--- config.mk ---
export PLATFORM = ihp-sg13g2
export DESIGN_NAME = lza_norm_pipe
export DESIGN_NICKNAME = d
export VERILOG_FILES = /design/src/rtl/fpu_pkg.sv /design/src/rtl/lza_lod_enc.sv /design/src/rtl/lza_norm_pipe.sv
export SDC_FILE = /design/constraint.sdc
export NUM_CORES = 1
export LEC_CHECK = 0
export BUFFER_PORTS_ARGS = -buffer_cell sg13g2_buf_2
export CORE_ASPECT_RATIO = 0.6
export CORE_UTILIZATION = 46
export CTS_CLUSTER_SIZE = 8
export DETAILED_ROUTE_END_ITERATION = 10
export PLACE_DENSITY = 0.65
export SLEW_MARGIN = 10
export SYNTH_ARGS = -nofsm -noshare
export SYNTH_HDL_FRONTEND = slang
export SYNTH_SLANG_ARGS = --single-unit
export TNS_END_PERCENT = 50
--- constraint.sdc ---
create_clock -name clk -period 8.64 [get_ports clk]
set_clock_uncertainty 0.1 [all_clocks]
set_input_delay 1.296 -clock clk [delete_from_list [all_inputs] [get_ports clk]]
set_output_delay 1.296 -clock clk [all_outputs]
set_load 0.005 [all_outputs]
--- src/rtl/fpu_pkg.sv ---
// Shared FP-datapath definitions: default widths, a constant-foldable clog2 and
// the bundle of normalisation results handed to the exponent-adjust stage.
package fpu_pkg;

  function automatic int clog2(input int n);
    int r;
    r = 0;
    while ((1 << r) < n) r++;
    return r;
  endfunction

  localparam int WIDTH_DEF = 27;
  localparam int OUT_W_DEF = 24;
  localparam int SHW_DEF   = clog2(WIDTH_DEF);

  typedef struct packed {
    logic [OUT_W_DEF-1:0] mant;
    logic [SHW_DEF-1:0]   shift;
    logic                 sticky;
    logic                 corr;
    logic                 zero;
  } norm_out_t;

endpackage

--- src/rtl/lza_lod_enc.sv ---
// Leading-one priority encoder: converts the LZA indicator string into the
// coarse left-shift amount. An all-zero string yields the maximum shift.
module lza_lod_enc
  import fpu_pkg::*;
#(
  parameter int WIDTH = WIDTH_DEF,
  parameter int SHW   = clog2(WIDTH)
) (
  input  logic [WIDTH-1:0] f,
  output logic [SHW-1:0]   shl
);

  // Ascending scan: the highest set bit is the last to write, so it wins
  always_comb begin
    shl = SHW'(WIDTH - 1);
    for (int i = 0; i < WIDTH; i++) begin
      if (f[i]) shl = SHW'(WIDTH - 1 - i);
    end
  end

endmodule

--- src/rtl/lza_norm_pipe.sv ---
// Four-stage normalisation pipeline for the FP adder: LZA predict, leading-one
// encode, coarse barrel shift, then 1-bit correction with sticky/zero flags.
// All stages advance together and stall together under output backpressure.
module lza_norm_pipe
  import fpu_pkg::*;
#(
  parameter int  WIDTH = WIDTH_DEF,
  parameter int  OUT_W = OUT_W_DEF,
  localparam int SHW   = clog2(WIDTH)
) (
  input  logic             clk,
  input  logic             rst,
  input  logic             in_valid,
  output logic             in_ready,
  input  logic [WIDTH-1:0] a,
  input  logic [WIDTH-1:0] b,
  input  logic [WIDTH-1:0] sum,
  output logic             out_valid,
  input  logic             out_ready,
  output logic [OUT_W-1:0] norm_mant,
  output logic [SHW-1:0]   shift_amt,
  output logic             sticky,
  output logic             lza_corr,
  output logic             zero
);

  // Bits of the final shifted value that fall below the kept mantissa
  localparam logic [WIDTH-1:0] LOW_MASK = ~({WIDTH{1'b1}} << (WIDTH - OUT_W));

  logic             en;
  logic [WIDTH-1:0] t_c, z_c, f_c;
  logic [SHW-1:0]   shl_c;
  logic             corr_c;
  logic [WIDTH-1:0] fin_c;
  logic [SHW-1:0]   shamt_c;

  logic             vld_p1, vld_p2, vld_p3;
  logic [WIDTH-1:0] f_p1, sum_p1, sum_p2, sh_p3;
  logic [SHW-1:0]   shl_p2, shl_p3;
  logic             zero_p2, zero_p3;

  assign en       = ~out_valid | out_ready;
  assign in_ready = en;

  // Stage 1 predictor: leading one of f marks the predicted MSB of sum (exact or one high)
  always_comb begin
    t_c = a ^ b;
    z_c = ~a & ~b;
    f_c = t_c ^ ~{z_c[WIDTH-2:0], 1'b0};
  end

  // ---- stage 1 boundary: indicator string and sum
  always_ff @(posedge clk or posedge rst) begin
    if (rst) begin
      vld_p1 <= 1'b0;
      f_p1   <= '0;
      sum_p1 <= '0;
    end else if (en) begin
      vld_p1 <= in_valid;
      if (in_valid) begin
        f_p1   <= f_c;
        sum_p1 <= sum;
      end
    end
  end

  lza_lod_enc #(
    .WIDTH (WIDTH),
    .SHW   (SHW)
  ) u_lod (
    .f   (f_p1),
    .shl (shl_c)
  );

  // ---- stage 2 boundary: coarse shift amount, sum, zero detect
  always_ff @(posedge clk or posedge rst) begin
    if (rst) begin
      vld_p2  <= 1'b0;
      shl_p2  <= '0;
      sum_p2  <= '0;
      zero_p2 <= 1'b0;
    end else if (en) begin
      vld_p2 <= vld_p1;
      if (vld_p1) begin
        shl_p2  <= shl_c;
        sum_p2  <= sum_p1;
        zero_p2 <= (sum_p1 == '0);
      end
    end
  end

  // ---- stage 3 boundary: coarse-shifted sum
  always_ff @(posedge clk or posedge rst) begin
    if (rst) begin
      vld_p3  <= 1'b0;
      sh_p3   <= '0;
      shl_p3  <= '0;
      zero_p3 <= 1'b0;
    end else if (en) begin
      vld_p3 <= vld_p2;
      if (vld_p2) begin
        sh_p3   <= sum_p2 << shl_p2;
        shl_p3  <= shl_p2;
        zero_p3 <= zero_p2;
      end
    end
  end

  // Correction: one more shift when the prediction fell one position short
  always_comb begin
    corr_c  = ~sh_p3[WIDTH-1] & ~zero_p3 & (shl_p3 < SHW'(WIDTH - 1));
    fin_c   = corr_c ? {sh_p3[WIDTH-2:0], 1'b0} : sh_p3;
    shamt_c = shl_p3 + {{(SHW-1){1'b0}}, corr_c};
  end

  // ---- stage 4 boundary: registered outputs, zero result forces all fields to 0
  always_ff @(posedge clk or posedge rst) begin
    if (rst) begin
      out_valid <= 1'b0;
      norm_mant <= '0;
      shift_amt <= '0;
      sticky    <= 1'b0;
      lza_corr  <= 1'b0;
      zero      <= 1'b0;
    end else if (en) begin
      out_valid <= vld_p3;
      if (vld_p3) begin
        norm_mant <= zero_p3 ? '0 : fin_c[WIDTH-1 -: OUT_W];
        shift_amt <= zero_p3 ? '0 : shamt_c;
        sticky    <= ~zero_p3 & (|(fin_c & LOW_MASK));
        lza_corr  <= corr_c;
        zero      <= zero_p3;
      end
    end
  end

endmodule
======== Word level (Yosys, flattened, before mapping) ========
Index checks and enable logic that the tools add are counted.
operators by class
  add/sub/neg operators ................... 1
  $lt $le $gt $ge ......................... 1
  shift operators ......................... 1
  muxes and demuxes ....................... 29
  bitwise logic cells ..................... 13
  reductions and logical operators ........ 6
operators by type and width
  kind                count
  $mux 5              17
  $xor 27x27->27      2
  $not 26->26         2
  $mux 4              8
  $logic_not 27->1    1
  $mux 27             1
  $not 27->27         1
  $shl 27x5->27       1
  $and 26x26->26      1
  $mux 24             1
  $reduce_and 2->1    4
  $add 5x1->5         1
  $lt 5x5->1 const B  1
  $mux 2              2
  $and 1x1->1         3
  $not 1->1           3
  $reduce_or 3->1     1
  $or 1x1->1          1
storage, ports and cells
  register bits after elaboration ......... 156
  input bits .............................. 85
  logic and storage cells ................. 68

======== Logic depth before layout (Yosys ltp) ========
  word-level depth ........................ 26
  mapped depth ............................ 9
  gate-level depth less buffers ........... 6

======== Modules after synthesis ========
From an unflattened synthesis, not the netlist that was laid out.
second synthesis, totals
  cells, all modules ...................... 832
  area, all modules ....................... 15323.4 sq um
modules (own cells, without submodules)
  module         times used  cells each  area an instance (sq um)  sequential area each (sq um)
  lza_norm_pipe  1           775         14797.2                   7642.3
  lza_lod_enc    1           57          526.2                     0.0

======== Worst setup path before layout ========
No wires, ideal clock.
  kind .................................... input -> output
  start point ............................. input out_ready
  end point ............................... output in_ready
  arrival time ............................ 1.490 ns
  data required time ...................... 7.244 ns
  setup slack ............................. 5.754 ns
  stages .................................. 3
  cell sequence ........................... nor2b_1 > buf_2 > inv_4
on the way
  longest elaborated chain between the ends .. 1
RTL lines
  item                RTL line             RTL
  start: declaration  lza_norm_pipe.sv:19  input logic out_ready,
  $or 1x1->1          lza_norm_pipe.sv:42  assign en = ~out_valid | out_ready;
  end: declaration    lza_norm_pipe.sv:14  output logic in_ready,
Every way passes these cells.

======== Final worst setup path ========
Ends and elaborated chain as after synthesis.

==> results by group <==
Detailed routing
  • Via Count: 6655
  • WL Metal3: about 16000 um
  • Drt total wl: 29600 um
  • First DRT Iteration DRCs: 370
  • Metal2 WL: 13600 um
  • Drt pass-1 iters: 4
  • Detail Route Antenna Nets: 0
  • WL/cell: 27.9 um
  • Via/cell ratio: 6.27
  • Remaining DRCs: 0
  • Metal4 wire len: 333 um

Global route
  • Global-route wire length before repair: about 47000 um
  • Initial antenna violation count: 0
  • Gr usage total: 0.0822
  • Via count of the first global-routing pass: 7305
  • Largest net degree at the start of global routing: 17
  • Total gr overflow: 0

Finish
  • Final core occ: 0.548
  • Ant diodes: 0
  • Share of cells above drive strength 1: 0.164
  • Fin nets: roughly 1100
  • Area Overhead vs Synth: 16.7%

Synthesis
  • Synth cell types: 33
  • Warnings from Yosys: 1
  • Seq/Total Area, Yosys: 0.488
  • Synth area leader: dfrbpq_1
  • Cells after synthesis: 854
  • Synth top cells by count: dfrbpq_1, nand2_1, mux2_1
  • Flops & latches, synth: 155
  • Top cells by area, synth: dfrbpq_1, mux2_1, o21ai_1, xnor2_1, mux4_1
  • Top FF cell, synth: dfrbpq_1
  • Syn avg cell area: 18.2 um^2
  • Mapped cell area: 0.0156 mm^2
  • Syn Nets: 939
  • Dominant cell by count in the synthesized netlist: dfrbpq_1
  • Synth top area share: 0.488

Setup path
  • Crit path max fanout: 6
  • Buffers & Inverters on Critical Path: 3
  • Top cell by count, worst path: buf_2
  • Worst reg2reg path depth: 9
  • Crit end category: output port
  • Delay-heaviest family, CP: buffers and inverters
  • Slowest cell on the critical path: nor2b_1
  • CP arrival: between 1.5 and 2 ns
  • FF-to-FF setup slack: 6.43 ns
  • Crit Path Class: in -> out
  • Required @ worst endpoint: just over 7 ns
  • RR Startpoint: shl_p2[1]$_DFFE_PP0P_
  • Critical Path Max Stage Delay: 0.21 ns
  • CP startpoint kind: input port
  • Critical R2R Capture: sh_p3[20]$_DFFE_PP0P_
  • Cells along the critical path: buf_2 -> nor2b_1 -> inv_4 -> buf_2

Timing
  • Slew Viols, Final: 0
  • Setup_tns: 0 ns
  • RSZ-0062 raised after global routing: no
  • Max-fanout violation count: 1
  • Final setup fails: 0
  • Min setup slack post-route: around 5.5 ns
  • Relative slew slack: 0.880
  • Endpoints failing hold: 0
  • Hold Slack: 0.178 ns
  • Max Freq: around 0.32 GHz
  • Min Tclk post-route: 3.13 ns
  • Fin crit share: 0.363
  • Slew @ Worst Pin: 0.301 ns

Power
  • Static Leak: between 1000 and 1500 nW
  • Worst vdd ir: between 0.002 and 0.0025 V
  • Pwr per Cell Area: around 180 mW/mm^2

Placement
  • Gpl congestion: 0.483
  • PortBufs: 118
  • Post-DP HPWL: 23200 um
  • Pre-CTS setup slack: 5.49 ns

Hold path
  • WHS Path Cells: 2
  • Hold Path Sink: norm_mant[6]$_DFFE_PP0P_
  • Hold Startpoint: norm_mant[6]$_DFFE_PP0P_
  • Worst min-delay path class: reg -> reg

CTS
  • CTS root buf: buf_8
  • H-tree Lvls: 5
  • Max clock buf depth: 3
  • Post-CTS Repair Setup Buffers: 0
  • Worst-Skew Late Latency: approximately 0.37 ns
  • Worst-path clk slew: 0.02 ns
  • Inserted Clock Buffers: 49
  • CTS sink cnt: 155
  • # hold bufs at CTS: 0
  • CTS tree: built
  • Post-CTS sizing: 0

Die
  • Starting Density: 0.470
  • Core Region: 0.0332 mm^2
  • Die Y: approximately 180 um
  • Total die area: 0.0484 mm^2
  • Die Wd: 273 um
  • Ports: 119
  • Rows: 37
  • Well Taps: 0

Run status
  • Run status: complete, but fails checks
  • Violated checks: max-fanout violations

Job
  • Maxcap violations: 0
-- cells by family (layout without fill, tap and decap cells) --
logic type      count (synthesis)  count (layout)  share of synthesized area
compound gates                169             169                      0.105
xor+xnor                       55              55                     0.0513
buf+inv                       100             307                     0.0584
flops                         155             155                      0.488
mux                           118             118                      0.162
simple gates                  257             257                      0.136
-- report_power, final --
part           internal, mW  total, mW  switching, mW
clock network         0.550      0.793          0.242
logic                 0.486      0.989          0.503
registers              1.35       1.51          0.159
-- worst max path at each step --
stage / cells after the start / slack, ns / from / endpoint
2_1_floorplan: 1 / 4.40 / rst / f_p1[10]$_DFFE_PP0P_
4_1_cts: 4 / 5.49 / out_ready / in_ready
3_3_place_gp: 4 / 5.53 / out_ready / in_ready
6_report: 4 / 5.51 / out_ready / in_ready
3_5_place_dp: 4 / 5.49 / out_ready / in_ready
5_1_grt: 4 / 5.46 / out_ready / in_ready
-- sequential cells by signal, indices dropped and copies added (netlist names), 5 cells and up --
register   cells
sum_p1        27
sum_p2        27
shift_amt      5
norm_mant     24
sh_p3         27
shl_p2         5
shl_p3         5
f_p1          26
-- cell type report --
| class | count | area, um^2 |
|---|---|---|
| Sequential cell | 155 | 7590 |
| Timing Repair Buffer | 206 | 1710 |
| Inverter | 47 | 267 |
| Clock inverter | 5 | 27.2 |
| Clock buffer | 49 | 1500 |
| Multi-Input combinational cell | 599 | 7070 |
| Fill cell | 1807 | 15000 |
-- worst reg2reg max path, delay by kind of cell (launching register included) --
kind	cells	stage delay [ns]
AOI/OAI and AO/OA	2	0.23
buffers and inverters	4	0.87
DFF	1	0.26
muxes	3	0.60
-- through the flow --
step,cells,area [um^2],power [mW]
2_1_floorplan,854,15600,2.25
3_3_place_gp,1007,16600,2.49
3_5_place_dp,1007,16600,2.50
4_1_cts,1061,18200,3.30
5_1_grt,1061,18200,3.47
6_report,1061,18200,3.29
-- per-layer routing --
layer   vias up  track usage  share of wire
Metal2     3051        0.170           0.46
Metal5        -            0         0.0026
Metal1     3534            -              -
Metal3       66        0.159           0.52
Metal4        4            0          0.011
-- cells in the final DEF, fill, tap and decap left out, drive strengths merged, types with 19 or more instances in the layout --
cell type,Yosys,final
a21oi,44,44
a22oi,20,20
buf,53,255
dfrbpq,155,155
inv,47,52
mux2,99,99
mux4,19,19
nand2,97,97
nor2,56,56
nor3,35,35
o21ai,91,91
xnor2,51,51
Power figures use the tool's default switching activity.
